===== src/rtl/johnson_pkg.sv =====
// rtl/johnson_pkg.sv - shared types and constants for the Johnson code checker
package johnson_pkg;

    typedef enum logic [1:0] {
        UNLOCKED = 2'd0,
        ACQUIRE  = 2'd1,
        LOCKED   = 2'd2
    } lock_state_t;

    typedef enum logic [1:0] {
        SUCC = 2'd0,
        HOLD = 2'd1,
        JUMP = 2'd2,
        BAD  = 2'd3
    } step_class_t;

    localparam logic [7:0] ERR_MAX = 8'd255;

endpackage


===== src/rtl/johnson_code_decode.sv =====
// rtl/johnson_code_decode.sv - combinational Johnson code legality check and index decode
module johnson_code_decode
    import johnson_pkg::*;
#(
    parameter  int N  = 4,
    localparam int CW = $clog2(2 * N)
) (
    input  logic [N-1:0]  jc,
    output logic          legal,
    output logic [CW-1:0] index
);

    logic [N-1:0] q_inc;
    logic [N-1:0] nq;
    logic [N-1:0] nq_inc;
    int           ones;

    // A legal code is a contiguous run of ones anchored at the LSB (MSB=0)
    // or a contiguous run of zeros anchored at the LSB (MSB=1).
    always_comb begin
        q_inc  = jc + N'(1);
        nq     = ~jc;
        nq_inc = nq + N'(1);
        ones   = $countones(jc);
        if (jc[N-1] == 1'b0) begin
            legal = ((jc & q_inc) == '0);
            index = CW'(ones);
        end else begin
            legal = ((nq & nq_inc) == '0);
            index = CW'(2 * N - ones);
        end
    end

endmodule


===== src/rtl/johnson_decoder.sv =====
// rtl/johnson_decoder.sv - Johnson code stream decoder with lock tracking and error counting
module johnson_decoder
    import johnson_pkg::*;
#(
    parameter  int N        = 4,
    parameter  int LOCK_LEN = 2,
    localparam int CW       = $clog2(2 * N)
) (
    input  logic          clk,
    input  logic          rst,
    input  logic          valid_in,
    input  logic [N-1:0]  jc_in,
    input  logic          err_clr,
    output logic          valid_out,
    output logic [CW-1:0] count,
    output logic          illegal,
    output logic          seq_err,
    output logic          wrap,
    output logic          locked,
    output logic [7:0]    err_cnt
);

    localparam logic [CW-1:0] LAST_IDX = CW'(2 * N - 1);

    lock_state_t   state, state_nxt;
    step_class_t   cls;
    logic [CW-1:0] ref_idx, ref_nxt;
    logic [CW-1:0] succ_idx;
    logic [CW-1:0] count_nxt;
    logic [3:0]    good, good_nxt;
    logic          dec_legal;
    logic [CW-1:0] dec_index;
    logic          illegal_nxt, seq_err_nxt, wrap_nxt;
    logic          err_event;

    johnson_code_decode #(.N(N)) u_decode (
        .jc    (jc_in),
        .legal (dec_legal),
        .index (dec_index)
    );

    // Successor wraps explicitly since 2N need not be a power of two.
    always_comb begin
        succ_idx = (ref_idx == LAST_IDX) ? '0 : ref_idx + CW'(1);
        if (!dec_legal)
            cls = BAD;
        else if (dec_index == succ_idx)
            cls = SUCC;
        else if (dec_index == ref_idx)
            cls = HOLD;
        else
            cls = JUMP;
    end

    always_comb begin
        state_nxt   = state;
        good_nxt    = good;
        ref_nxt     = ref_idx;
        count_nxt   = count;
        illegal_nxt = 1'b0;
        seq_err_nxt = 1'b0;
        wrap_nxt    = 1'b0;
        if (valid_in) begin
            if (cls == BAD) begin
                illegal_nxt = 1'b1;
                state_nxt   = UNLOCKED;
            end else begin
                ref_nxt   = dec_index;
                count_nxt = dec_index;
                case (state)
                    UNLOCKED: begin
                        state_nxt = ACQUIRE;
                        good_nxt  = '0;
                    end
                    ACQUIRE: begin
                        if (cls == SUCC) begin
                            good_nxt = good + 4'd1;
                            if (good + 4'd1 == 4'(LOCK_LEN))
                                state_nxt = LOCKED;
                        end else if (cls == JUMP) begin
                            good_nxt = '0;
                        end
                    end
                    LOCKED: begin
                        if (cls == SUCC) begin
                            wrap_nxt = (ref_idx == LAST_IDX) && (dec_index == '0);
                        end else if (cls == JUMP) begin
                            state_nxt   = ACQUIRE;
                            good_nxt    = '0;
                            seq_err_nxt = 1'b1;
                        end
                    end
                    default: state_nxt = UNLOCKED;
                endcase
            end
        end
    end

    assign err_event = illegal_nxt | seq_err_nxt;
    assign locked    = (state == LOCKED);

    always_ff @(posedge clk or posedge rst) begin
        if (rst) begin
            state     <= UNLOCKED;
            good      <= '0;
            ref_idx   <= '0;
            count     <= '0;
            valid_out <= 1'b0;
            illegal   <= 1'b0;
            seq_err   <= 1'b0;
            wrap      <= 1'b0;
            err_cnt   <= '0;
        end else begin
            state     <= state_nxt;
            good      <= good_nxt;
            ref_idx   <= ref_nxt;
            count     <= count_nxt;
            valid_out <= valid_in;
            illegal   <= illegal_nxt;
            seq_err   <= seq_err_nxt;
            wrap      <= wrap_nxt;
            // A clear coinciding with an event restarts the count at one.
            if (err_clr)
                err_cnt <= err_event ? 8'd1 : 8'd0;
            else if (err_event && err_cnt != ERR_MAX)
                err_cnt <= err_cnt + 8'd1;
        end
    end

endmodule


===== config.mk =====
export PLATFORM = asap7
export DESIGN_NAME = johnson_decoder
export DESIGN_NICKNAME = d
export VERILOG_FILES = /design/src/rtl/johnson_pkg.sv /design/src/rtl/johnson_code_decode.sv /design/src/rtl/johnson_decoder.sv
export SDC_FILE = /design/constraint.sdc
export NUM_CORES = 1
export LEC_CHECK = 0
export BUFFER_PORTS_ARGS = -buffer_cell BUFx2_ASAP7_75t_R
export CAP_MARGIN = 5
export CORE_UTILIZATION = 40
export CORNER = TC
export DETAILED_ROUTE_END_ITERATION = 8
export PLACE_DENSITY = 0.61
export SETUP_SLACK_MARGIN = 2.0
export SYNTH_ARGS = -nofsm -noshare
export SYNTH_HDL_FRONTEND = slang
export SYNTH_SLANG_ARGS = --single-unit
export TNS_END_PERCENT = 20

===== constraint.sdc =====
# times in ps, capacitances in fF
create_clock -name clk -period 290 [get_ports clk]
set_input_delay 58 -clock clk [delete_from_list [all_inputs] [get_ports clk]]
set_output_delay 58 -clock clk [all_outputs]
set_load 5 [all_outputs]

# Word level (Yosys, flattened, before mapping)
# Cells that the tools add are included.
dict set report totals {
  ramBits 0
  mem_bits_ro 0
  word_cells 78
  n_memories 0
  out_inout_bits 16
  in_bits 8
  latch_bits 0
  register_bits 21
}
dict set report classes {
  n_bitwise 5
  multipliers 0
  shifts 0
  n_addsub 9
  magnitude_cmp 0
  n_div 0
  mux 30
  eq_ne 14
  n_reduce_logical 12
}
# cell count
set ops {}
lappend ops {{two-way mux 2 bit} 8}
lappend ops {{two-way mux 8 bit} 2}
lappend ops {{two-way mux 1 bit} 13}
lappend ops {{adder 4 x 1 -> 4 bit, second input constant} 3}
lappend ops {{two-way mux 4 bit} 3}
lappend ops {{one-hot mux 4 bit (3 select lines)} 1}
lappend ops {{inequality test 3 bit, second input constant} 3}
lappend ops {{adder 8 x 1 -> 8 bit, second input constant} 1}
lappend ops {{bitwise AND 4 bit} 2}
lappend ops {{zero test 4 bit} 2}
lappend ops {{inequality test 8 bit, second input constant} 1}
lappend ops {{equality test 2 bit, second input constant} 3}
lappend ops {{equality test 3 bit} 2}
lappend ops {{two-way mux 3 bit} 2}
lappend ops {{one-hot mux 2 bit (3 select lines)} 1}
lappend ops {{AND reduction 5 bit} 1}
lappend ops {{adder 1 x 1 -> 2 bit} 2}
lappend ops {{equality test 4 x 2 -> 1 bit, second input constant} 1}
lappend ops {{zero test 2 bit} 2}
lappend ops {{inverter 4 bit} 1}
lappend ops {{AND reduction 4 bit} 1}
lappend ops {{adder 3 x 1 -> 3 bit, second input constant} 1}
lappend ops {{adder 3 bit} 1}
lappend ops {{equality test 3 bit, second input constant} 1}
lappend ops {{other kinds (11)} 12}

# Logic depth before layout (Yosys ltp)
# Gate-level depths: netlist of the first run.
dict set report depth {
  word_depth 18
  ltp_mapped 8
}

# Cells and area by module
# Synthesis of the first run repeated with hierarchy kept, for this count alone.
dict set report hier_totals {
  hier_cells 167
  area_unflattened_um2 21.345
}
# mod cells_each area_each_um2 instances seq_area_each_um2
set by_module_without_submodules {}
lappend by_module_without_submodules {johnson_decoder 154 19.654 1 7.961}
lappend by_module_without_submodules {johnson_code_decode 13 1.691 1 0.000}

# Worst setup path after synthesis of the first run
# No wires, ideal clock.
dict set report synth_timing {
  path_type {register to register}
  start {register ref_idx[1]}
  end {register err_cnt[5]}
  required_ps 271.3
  n_path_buf 0
  setup_ps 18.7
  period_less_slack_ps 320.7
  t_arrival_ps 302.0
  stages_incl_launch_ff 8
  setup_slack_ps -30.7
  path_cell_list {DFFASRHQNx1 > XOR2x1 > XNOR2x2 > AO211x2 > AND4x2 > OA211x2 > AND5x1 > AO21x2}
}
dict set report synth_between {
  elab_chain_len 14
  word_cells_on_any_way 21
}
# element line_no
set synth_rtl {}
lappend synth_rtl {{start: declaration} johnson_decoder.sv:27} ;# logic [CW-1:0] ref_idx, ref_nxt;
lappend synth_rtl {{start signal: assignment} johnson_decoder.sv:116} ;# ref_idx <= ref_nxt;
lappend synth_rtl {{adder 3 x 1 -> 3 bit / equality test 3 bit (equally long branches)} johnson_decoder.sv:44} ;# succ_idx = (ref_idx == LAST_IDX) ? '0 : ref_idx + CW'(1);
lappend synth_rtl {{two-way mux 3 bit} johnson_decoder.sv:44}
lappend synth_rtl {{equality test 3 bit} johnson_decoder.sv:47} ;# else if (dec_index == succ_idx)
lappend synth_rtl {{two-way mux 2 bit *} johnson_decoder.sv:47}
lappend synth_rtl {{two-way mux 2 bit *} johnson_decoder.sv:45} ;# if (!dec_legal)
lappend synth_rtl {{equality test 2 bit} johnson_decoder.sv:87} ;# end else if (cls == JUMP) begin
lappend synth_rtl {{two-way mux 1 bit} johnson_decoder.sv:87}
lappend synth_rtl {{two-way mux 1 bit} johnson_decoder.sv:85} ;# if (cls == SUCC) begin
lappend synth_rtl {{two-way mux 1 bit} johnson_decoder.sv:70} ;# case (state)
lappend synth_rtl {{two-way mux 1 bit} johnson_decoder.sv:64} ;# if (cls == BAD) begin
lappend synth_rtl {{two-way mux 1 bit} johnson_decoder.sv:63} ;# if (valid_in) begin
lappend synth_rtl {{bitwise OR 1 bit *} johnson_decoder.sv:99} ;# assign err_event = illegal_nxt | seq_err_nxt;
lappend synth_rtl {{logical AND 1 bit *} johnson_decoder.sv:125} ;# else if (err_event && err_cnt != ERR_MAX)
lappend synth_rtl {{nonzero test 2 bit (no source line) *} -}
lappend synth_rtl {{end signal: assignment} johnson_decoder.sv:124} ;# err_cnt <= err_event ? 8'd1 : 8'd0;
lappend synth_rtl {{end signal: assignment} johnson_decoder.sv:126} ;# err_cnt <= err_cnt + 8'd1;
lappend synth_rtl {{end: declaration} johnson_decoder.sv:20} ;# output logic [7:0] err_cnt
# Every way passes the cells marked *; elsewhere a longest branch is shown, timed or not.
# A chain may end at the register's enable or synchronous reset.

# Final worst setup path of the first run
# Same ends and word-level chain as after synthesis.

==> reports/metrics.yaml, run 1 <==
critical_path:
  end_kind: "register"
  crit_arrival_ps: 349
  cpMaxStageDelayCell: "DFFASRHQNx1"
  critical-path-max-stage-delay_ps: 74
  cp_cell_sequence: "XOR2x1 > XNOR2x2 > AO211x2 > AND4x2 > OA211x2 > AND5x1 > AO21x2"
  required_ps: 326
  worstSetupEndpoint: "err_cnt[5]$_DFFE_PP0P_"
  worstRegToRegCells: 7
  crit_type: "reg2reg"
  cp.depth: 7
  path_delay_family: "compound AO/OA/AOI/OAI gates"
  r2r_start: "ref_idx[1]$_DFFE_PP0P_"
  cp_max_fo: 4
  rrSetupSlack_ps: -23
  startpoint: "ref_idx[1]$_DFFE_PP0P_"
  startpoint_type: "register"
  reg2reg_to: "err_cnt[5]$_DFFE_PP0P_"
  cp_num_buf_inv: 0
clock_network:
  htreeDepth: 1
  cts_buffers: 3
  cts_root_buffer: "BUFx2"
  clkTransAtPathRegs_ps: 37
  postCtsHoldBufs: 0
  clk_path_buf_depth: 2
  clk_latency_ps: 48
  cts_num_sinks: 21
  cts_tree: "done"
status:
  failed_checks: "setup timing"
  outcome: "finished with violations"
synth:
  synthFlopType: "DFFASRHQNx1"
  synthCells: 152
  ys_ff_latch: 21
  syn_area_um2: 21.0
  netlist.area_leader.share: 0.379
  synth_largest_area_cell: "DFFASRHQNx1"
  async_flop_share: 1.00
  avgSynthCellArea_um2: 0.138
  synth_area_leaders: "DFFASRHQNx1 (38%), INVx1 (5.2%), XNOR2x2 (3.8%), NOR2x1 (3.8%), OR3x1 (3.8%)"
  synthDistinctLibCells: 35
  yosysSeqAreaShare: 0.379
  yosysWarnings: 1
pwr:
  pwr-share-seq: 0.315
  leakagePower_uw: 0.0207
  p_per_area_mw_per_mm2: 8650
  p_clk_frac: 0.219
  switchingPower_uw: 91.3
  internal-power_uw: 146
  switching_share: 0.385
  comb_power_share: 0.466
  ir_drop_v: 0.00201
grt:
  grt_start_max_net_pins: 22
  grt_pass1_vias: 1542
  grt_pass1_wl_um: 655
  grt_util_m2: 0.129
  overflow: 0
  grt.m3_usage: 0.123
  grt_use_m4: 0.0137
  grt_busiest_layer: "M2"
  grt_usage: 0.0577
timing:
  slew_violations: 0
  setup_ws_ps: -22.6
  max-slew-margin-rel: 0.444
  min_period_ps: 313
  worstMarginPinSlew_ps: 178
  finalHoldViolCount: 0
  finalSetupTns_ps: -103
  timing.fmax_mhz: 3200
  fin_crit_sh: 1.08
  skew_ps: 4.39
  finalSetupViolCount: 12
  rsz0062_at_grt: "true"
run:
  cap_violations: 0
detailed_routing:
  routed_wl_um: 375
  via_count: 1495
  drtAntennaViolNets: 0
  viasPerCell: 5.48
  drt_iter0_drc: 15
  drc: 0
  wl_per_cell_um: 1.37
  dr.pass1.iters: 2
cells_and_area:
  regArea_um2: 7.96
  drive_gt1_frac: 0.416
  fillers: 309
  diodes: 0
  final_area_um2: 27.4
  multi_input_area_um2: 11.5
  final_nets: 230
  area_growth_pct: 30.6
die:
  pin_count: 24
  die-area_um2: 85.5
  die_h_um: 9.24
  num_rows: 26
  start_util: 0.416
  die_w_um: 9.24
  core-area_um2: 50.4
worst_hold_path:
  min_path_type: "in2reg"
place:
  hpwlAfterDp_um: 320
  gp_congestion: 0.577
  port_buffers: 23
  dpl_cell_area_um2: 26.9
[synth_stat cells (all sizes together) (5+ instances only)]
master / instances
INV: 26
DFFASRHQN: 21
AND2: 9
AO21: 9
NOR2: 9
OR3: 9
OA21: 7
XNOR2: 7
NAND2: 5
XOR2: 5
[metrics by stage]
| stage | total power [uW] | hold WS, ps | util | setup WS (ps) | instances |
|---|---|---|---|---|---|
| after CTS | 238 | 17.8 | 0.544 | -25.5 | 273 |
| final | 237 | 17.8 | 0.544 | -22.6 | 273 |
| after detailed placement | 185 | 65.1 | 0.533 | -57.2 | 268 |
| after global placement | 184 | 63.9 | 0.533 | -52.3 | 268 |
| after global routing | 246 | 15.5 | 0.544 | -30.8 | 273 |
| after floorplan | 156 | 47.6 | - | -28.7 | 172 |
[state kept, by name (all words and copies together) (netlist names)]
register   cells
err_cnt        8
wrap           1
ref_idx        3
seq_err        1
state          2
illegal        1
valid_out      1
good           4
[kinds of logic (layout without fill, tap and decap cells)]
logic type	Yosys count	after routing	synth area share
compound gates	33	33	0.190
xor+xnor	12	12	0.0951
fa+ha+maj	1	1	0.00625
buf+inv	30	79	0.0722
flops	21	21	0.379
other cells	1	21	0.00208
simple gates	54	54	0.256
[final cells by class]
type	count	area share
tie cells	21	0.0335
flip-flops and latches	21	0.290
multi-input cells	100	0.419
well taps	52	0.0553
inverters	26	0.0420
repair buffers	49	0.144
clock buffers	4	0.0154
[power groups by stage]
stage	Sequential [uW]	Combinational (uW)	Clock [uW]
2_1_floorplan	78.2	77.8	0
3_3_place_gp	76.8	107	0
3_5_place_dp	76.8	109	0
4_1_cts	74.7	111	52.8
5_1_grt	75.3	116	55.1
6_report	74.7	110	51.8
[cell usage in the layout (no fill, tap or decap), types with 3 or more instances in the layout]
| master | count |
|---|---|
| BUFx2 | 26 |
| BUFx3 | 26 |
| INVx1 | 25 |
| DFFASRHQNx1 | 21 |
| TIEHIx1 | 21 |
| NOR2x1 | 9 |
| OR3x1 | 9 |
| AND2x2 | 8 |
| AO21x1 | 8 |
| OA21x2 | 7 |
| NAND2x1 | 5 |
| XNOR2x2 | 5 |
| OAI21x1 | 4 |
| OR5x1 | 4 |
| AND3x1 | 4 |
| AND5x1 | 4 |
| OA211x2 | 4 |
| XOR2x1 | 3 |
| NOR3x1 | 3 |
| OR2x2 | 3 |
[timing repair]
item	in CTS	in global routing
endpoints found under the setup margin	14	14
resized for setup	1	0
setup buffers	1	0
hold endpoints to repair	0	0
pin swaps	6	4
[layer usage]
| metal | wire length [um] | vias to the layer above |
|---|---|---|
| M1 | - | 624 |
| M2 | 150 | 799 |
| M3 | 190 | 61 |
| M4 | 25 | 11 |
| M5 | 9 | 0 |
| M6 | 0 | 0 |
| M7 | 0 | - |
[worst min path at each step]
stage | from | slack (ps) | cells after the start | endpoint
2_1_floorplan | valid_in | 48 | 0 | valid_out$_DFF_PP0_
3_3_place_gp | err_cnt[7]$_DFFE_PP0P_ | 64 | 1 | err_cnt[7]$_DFFE_PP0P_
3_5_place_dp | err_cnt[7]$_DFFE_PP0P_ | 65 | 1 | err_cnt[7]$_DFFE_PP0P_
4_1_cts | valid_in | 18 | 1 | valid_out$_DFF_PP0_
5_1_grt | valid_in | 15 | 1 | valid_out$_DFF_PP0_
6_report | valid_in | 18 | 1 | valid_out$_DFF_PP0_
Power figures use the tool's default switching activity.
==> inputs of run 2 (changes only) <==
BUFFER_PORTS_ARGS = unset   (was -buffer_cell BUFx2_ASAP7_75t_R)
DONT_BUFFER_PORTS = 1   (was unset)
PLACE_DENSITY = 0.57   (was 0.61)
SYNTH_HIERARCHICAL = 1   (was unset)
SYNTH_MINIMUM_KEEP_SIZE = 0   (was unset)
==> run 2 against run 1 <==
Combinational power fell by 13%. Via count rose by 5.3%. The run still ends with setup timing unresolved. Wire length rose by 4.8%. Synthesized cell count rose by 9.9%. Critical path depth fell by 1. Largest cell class unchanged. Clock-buffer cell count did not move. Non-clock buffer count fell by 24. Maximum frequency rose by 5.4%. Core utilization fell by 4.2 points.
==> reports/metrics.yaml, run 2 <==
clock_network:
  htreeDepth: 1
  cts_tree: "done"
  cts_setup_buffers: 0
  clkTransAtPathRegs_ps: 36
  cts_root_buffer: "BUFx2"
  cts_buffers: 3
  cts_num_sinks: 21
  clk_path_buf_depth: 2
  clk_latency_ps: 48
grt:
  grt_pass1_vias: 1507
  overflow: 0
  grt_usage: 0.0574
  grt_pass1_wl_um: 659
  grt_start_max_net_pins: 22
detailed_routing:
  wl_m2_um: 144
  dr_wl_m4_um: 30
  wl_per_cell_um: 1.51
  drc: 0
  dr.pass1.iters: 3
  wl_m3_um: 205
  top_layer_used: "M5"
  drtAntennaViolNets: 0
  drt_iter0_drc: 10
  via_count: 1574
  routed_wl_um: 393
  viasPerCell: 6.05
die:
  num_rows: 26
  die-area_um2: 86.6
  pin_count: 24
  die_h_um: 9.30
  die_w_um: 9.30
  core-area_um2: 50.8
  start_util: 0.420
cells_and_area:
  largest_registers: "err_cnt: 8 flops, good: 4 flops, ref_idx: 3 flops"
  final_cell_mix: "INVx1 (28), BUFx3 (22), DFFASRHQNx1 (21), TIEHIx1 (21), AND3x1 (11)"
  final_cells: 260
  diodes: 0
  final_nets: 217
  fillers: 271
  drive_gt1_frac: 0.288
  largest_reg_flops: 8
  regMostFlops: "err_cnt"
  regArea_um2: 7.96
  multi_input_area_um2: 11.3
  area_growth_pct: 19.5
  final_common_cell: "INVx1"
  final_area_um2: 25.5
timing:
  rsz0062_at_grt: "true"
  min_period_ps: 297
  worstMarginPinSlew_ps: 184
  timing.fmax_mhz: 3370
  slew_violations: 0
  finalSetupViolCount: 2
  finalHoldViolCount: 0
  holdWs_ps: 8.68
  fin_crit_sh: 1.02
  max-slew-margin-rel: 0.427
  setup_ws_ps: -6.61
  skew_ps: 5.02
place:
  port_buffers: 0
  dp_slack_ps: -54.4
  hpwlAfterDp_um: 313
  placed_cells: 253
  dpl_cell_area_um2: 24.8
  gp_congestion: 0.522
pwr:
  comb_power_share: 0.439
  p_clk_frac: 0.240
  pwr-share-seq: 0.322
  internal-power_uw: 132
  ir_drop_v: 0.00179
  total_power_uw: 218
  switchingPower_uw: 86.0
  p_per_area_mw_per_mm2: 8540
  switching_share: 0.395
  leakagePower_uw: 0.0180
synth:
  synthCells: 167
  avgSynthCellArea_um2: 0.128
  synth_area_leaders: "DFFASRHQNx1 (37%), INVx1 (5.7%), AND3x1 (4.5%), NAND2x1 (4.1%), NOR2x1 (4.1%)"
  syn_area_um2: 21.3
  yosysMostFrequentCell: "INVx1"
  async_flop_share: 1.00
  yosysSeqAreaShare: 0.373
  synthDistinctLibCells: 33
  yosysWarnings: 33
  synthFlopType: "DFFASRHQNx1"
  synth_largest_area_cell: "DFFASRHQNx1"
  netlist.area_leader.share: 0.373
  ys_ff_latch: 21
  yosys-top-cells-count: "INVx1 (28), DFFASRHQNx1 (21), AND3x1 (11)"
critical_path:
  startpoint_type: "register"
  cp_max_fo: 6
  rrSetupSlack_ps: -7
  end_kind: "register"
  worstRegToRegCells: 6
  required_ps: 320
  crit_arrival_ps: 327
  crit_type: "reg2reg"
worst_hold_path:
  min_delay_path_depth: 2
  min_path_type: "in2reg"
run:
  cap_violations: 0
status:
  failed_checks: "setup timing"
  outcome: "finished with violations"
==> run 2: critical path: stages (launching register included) <==
cell and delay [ps]:
DFFASRHQNx1 79, OR4x1 46, AND2x2 24, AO21x2 34
OR4x1 48, OR3x1 37, OAI21x1 10
==> run 2: cell families after synthesis <==
group                      after synthesis  share of synthesized area
xor gates and xnor gates                 6                     0.0471
and+or+nand+nor                         69                      0.303
other                                    1                    0.00205
adders and majority gates                1                    0.00615
DFF                                     21                      0.373
buffers and inverters                   36                     0.0977
AOI/OAI and AO/OA                       33                      0.171
==> run 2: repair_timing <==
action	4_1_cts	5_1_grt
resized for setup	0	1
endpoints found under the hold margin	3	1
endpoints found under the setup margin	3	6
hold buffers	2	1
pin swaps	0	2
==> run 2: through the flow <==
| step | setup TNS (ps) | utilization |
|---|---|---|
| final | -11.8 | 0.502 |
| after global routing | -35.5 | 0.502 |
| after CTS | -12.1 | 0.499 |
| after detailed placement | -511 | 0.488 |
| after global placement | -462 | 0.488 |
| after floorplan | -420 | - |
==> run 2: final cells by class <==
type / count / share of cell area
clock buffer: 4 / 0.0166
tie: 21 / 0.0360
tap: 52 / 0.0595
inverter: 28 / 0.0480
multi-input combinational: 109 / 0.444
sequential: 21 / 0.312
timing repair buffer: 25 / 0.0840
==> run 2: worst paths after layout <==
check	from	endpoint
min in group asynchronous	rst	state[0]$_DFFE_PP0P_
worst min register to register	good[3]$_DFFE_PP0P_	good[3]$_DFFE_PP0P_
worst max-delay path	ref_idx[1]$_DFFE_PP0P_	good[0]$_DFFE_PP0P_
worst min-delay path	jc_in[3]	wrap$_DFF_PP0_
max in group asynchronous	rst	ref_idx[1]$_DFFE_PP0P_
worst max register to register	ref_idx[1]$_DFFE_PP0P_	good[0]$_DFFE_PP0P_
==> run 2: power groups by stage <==
stage | sequential, uW | clock [uW] | combinational [uW]
floorplan | 69.8 | 0 | 80.3
global placement | 72.0 | 0 | 92.4
detailed placement | 72.0 | 0 | 93.7
CTS | 70.1 | 53.6 | 94.5
global route | 70.6 | 55.6 | 99.8
finish | 70.1 | 52.2 | 95.5
==> run 2: per-layer routing <==
| layer | GRT usage | vias to the layer above |
|---|---|---|
| M4 | 0.0164 | 14 |
| M2 | 0.120 | 873 |
| M5 | 0.0186 | 0 |
| M7 | 0 | - |
| M6 | 0 | 0 |
| M1 | - | 616 |
| M3 | 0.123 | 71 |
==> inputs of run 3 (changes only) <==
GPL_TIMING_DRIVEN = 0   (was unset)
==> run 3 against run 2 <==
The run still ends with setup timing unresolved. Non-clock buffer count shrank 7. Final cell count down 2.7%. Die area is the same. Worst setup slack improved by 2.5 ps. Largest cell class unchanged. Largest power group unchanged. Power up 3.1%. Core utilization decreased by 0.20 points. Critical endpoint unchanged. Via count decreased by 2.2%.
==> reports/metrics.yaml, run 3 (same netlist as run 2, synthesis figures left out) <==
timing:
  timing.fmax_mhz: 3400
  finalSetupViolCount: 3
  worstMarginPinSlew_ps: 183
  setup_ws_ps: -4.09
  min_period_ps: 294
  slew_violations: 0
  rsz0062_at_grt: "true"
  max-slew-margin-rel: 0.429
  finalHoldViolCount: 0
  fin_crit_sh: 1.01
  skew_ps: 6.07
cells_and_area:
  diodes: 0
  largest_reg_flops: 8
  area_growth_pct: 19.0
  drive_gt1_frac: 0.269
  largest_registers: "err_cnt: 8 flops, good: 4 flops, ref_idx: 3 flops"
  final_area_um2: 25.4
  final_common_cell: "INVx1"
  final_cell_mix: "INVx1 (27), DFFASRHQNx1 (21), TIEHIx1 (21), AND3x1 (11)"
  regMostFlops: "err_cnt"
  final_nets: 210
place:
  gp_congestion: 0.554
  hpwlAfterDp_um: 300
  port_buffers: 0
  dpl_cell_area_um2: 23.9
critical_path:
  required_ps: 320
  worstRegToRegCells: 7
  crit_arrival_ps: 324
  startpoint_type: "input port"
  end_kind: "register"
  crit_type: "in2reg"
  cp_max_fo: 6
grt:
  grt_start_max_net_pins: 22
  grt_pass1_wl_um: 628
  grt_pass1_vias: 1472
  overflow: 0
  grt_usage: 0.0558
detailed_routing:
  wl_per_cell_um: 1.48
  dr.pass1.iters: 3
  via_count: 1539
  drc: 0
  drtAntennaViolNets: 0
  drt_iter0_drc: 12
  routed_wl_um: 375
  viasPerCell: 6.08
die:
  die-area_um2: 86.6
  core-area_um2: 50.8
  start_util: 0.420
  pin_count: 24
  die_w_um: 9.30
  num_rows: 26
  die_h_um: 9.30
pwr:
  ir_drop_v: 0.00193
  p_per_area_mw_per_mm2: 8840
  total_power_uw: 224
  leakagePower_uw: 0.0177
clock_network:
  cts_tree: "done"
  cts_buffers: 3
  clk_latency_ps: 49
  clkTransAtPathRegs_ps: 39
  clk_path_buf_depth: 2
  htreeDepth: 1
  cts_num_sinks: 21
  cts_root_buffer: "BUFx2"
run:
  cap_violations: 0
worst_hold_path:
  min_delay_path_depth: 2
  min_path_type: "in2reg"
status:
  outcome: "finished with violations"
  failed_checks: "setup timing"
[run 3: cell types whose count changed in the layout (fill, tap and decap cells not counted), sizes merged]
cell / before / now
BUF: 29 / 22
[run 3: where the power goes]
part	leakage (uW)	internal [uW]	switching [uW]	total [uW]
sequential	0.00323	62.6	6.04	68.6
clock	0.000512	25.1	26.7	51.9
combinational	0.0140	49.6	54.3	104
[run 3: per-layer routing]
metal | routed length, um | part of all wire | global-route usage
M5 | 14 | 0.037 | 0.0215
M3 | 193 | 0.51 | 0.119
M7 | 0 | 0 | 0
M4 | 30 | 0.080 | 0.0178
M2 | 136 | 0.36 | 0.112
M6 | 0 | 0 | 0
[run 3: per-stage QoR]
step | utilization | setup TNS [ps] | hold slack [ps] | worst slack [ps] | std cells
6_report | 0.500 | -8.75 | 18.9 | -4.09 | 253
5_1_grt | 0.500 | -41.5 | 15.3 | -12.6 | 253
4_1_cts | 0.497 | -17.9 | 0.571 | -9.18 | 251
3_5_place_dp | 0.470 | -627 | 47.7 | -72.3 | 239
3_3_place_gp | 0.470 | -607 | 47.7 | -71.1 | 239
2_1_floorplan | - | -420 | 47.6 | -57.5 | 187
[run 3: critical path: stages]
cell and delay (ps):
BUFx12f 15, MAJx2 27, XNOR2x1 31, OR4x1 45, AND2x2 24, AO21x2 30
OR4x1 46, OR3x1 37, OAI21x1 9
[run 3: worst paths after layout]
path,startpoint,endpoint,slack (ps)
worst min register to register,good[3]$_DFFE_PP0P_,good[3]$_DFFE_PP0P_,56
worst max-delay path,jc_in[0],good[0]$_DFFE_PP0P_,-4
min in group asynchronous,rst,seq_err$_DFF_PP0_,31
max in group asynchronous,rst,wrap$_DFF_PP0_,224
worst min-delay path,valid_in,valid_out$_DFF_PP0_,19
worst max register to register,ref_idx[1]$_DFFE_PP0P_,good[0]$_DFFE_PP0P_,-3
[run 3: what timing repair did]
item                       CTS  global route
gates cloned                 0             0
resized for setup            2             0
setup endpoints to repair    5             8
hold endpoints to repair     1             1
pin swaps                    8             7
hold buffers                 1             1
setup buffers                7             1
[run 3: layout make-up]
type,count,area (um^2)
fillers,279,25.4
multi-input cells,109,11.3
flip-flops and latches,21,7.96
well taps,52,1.52
inverters,28,1.24
repair buffers,10,1.08
plain buffers,8,1.01
tie cells,21,0.919
clock buffers,4,0.423
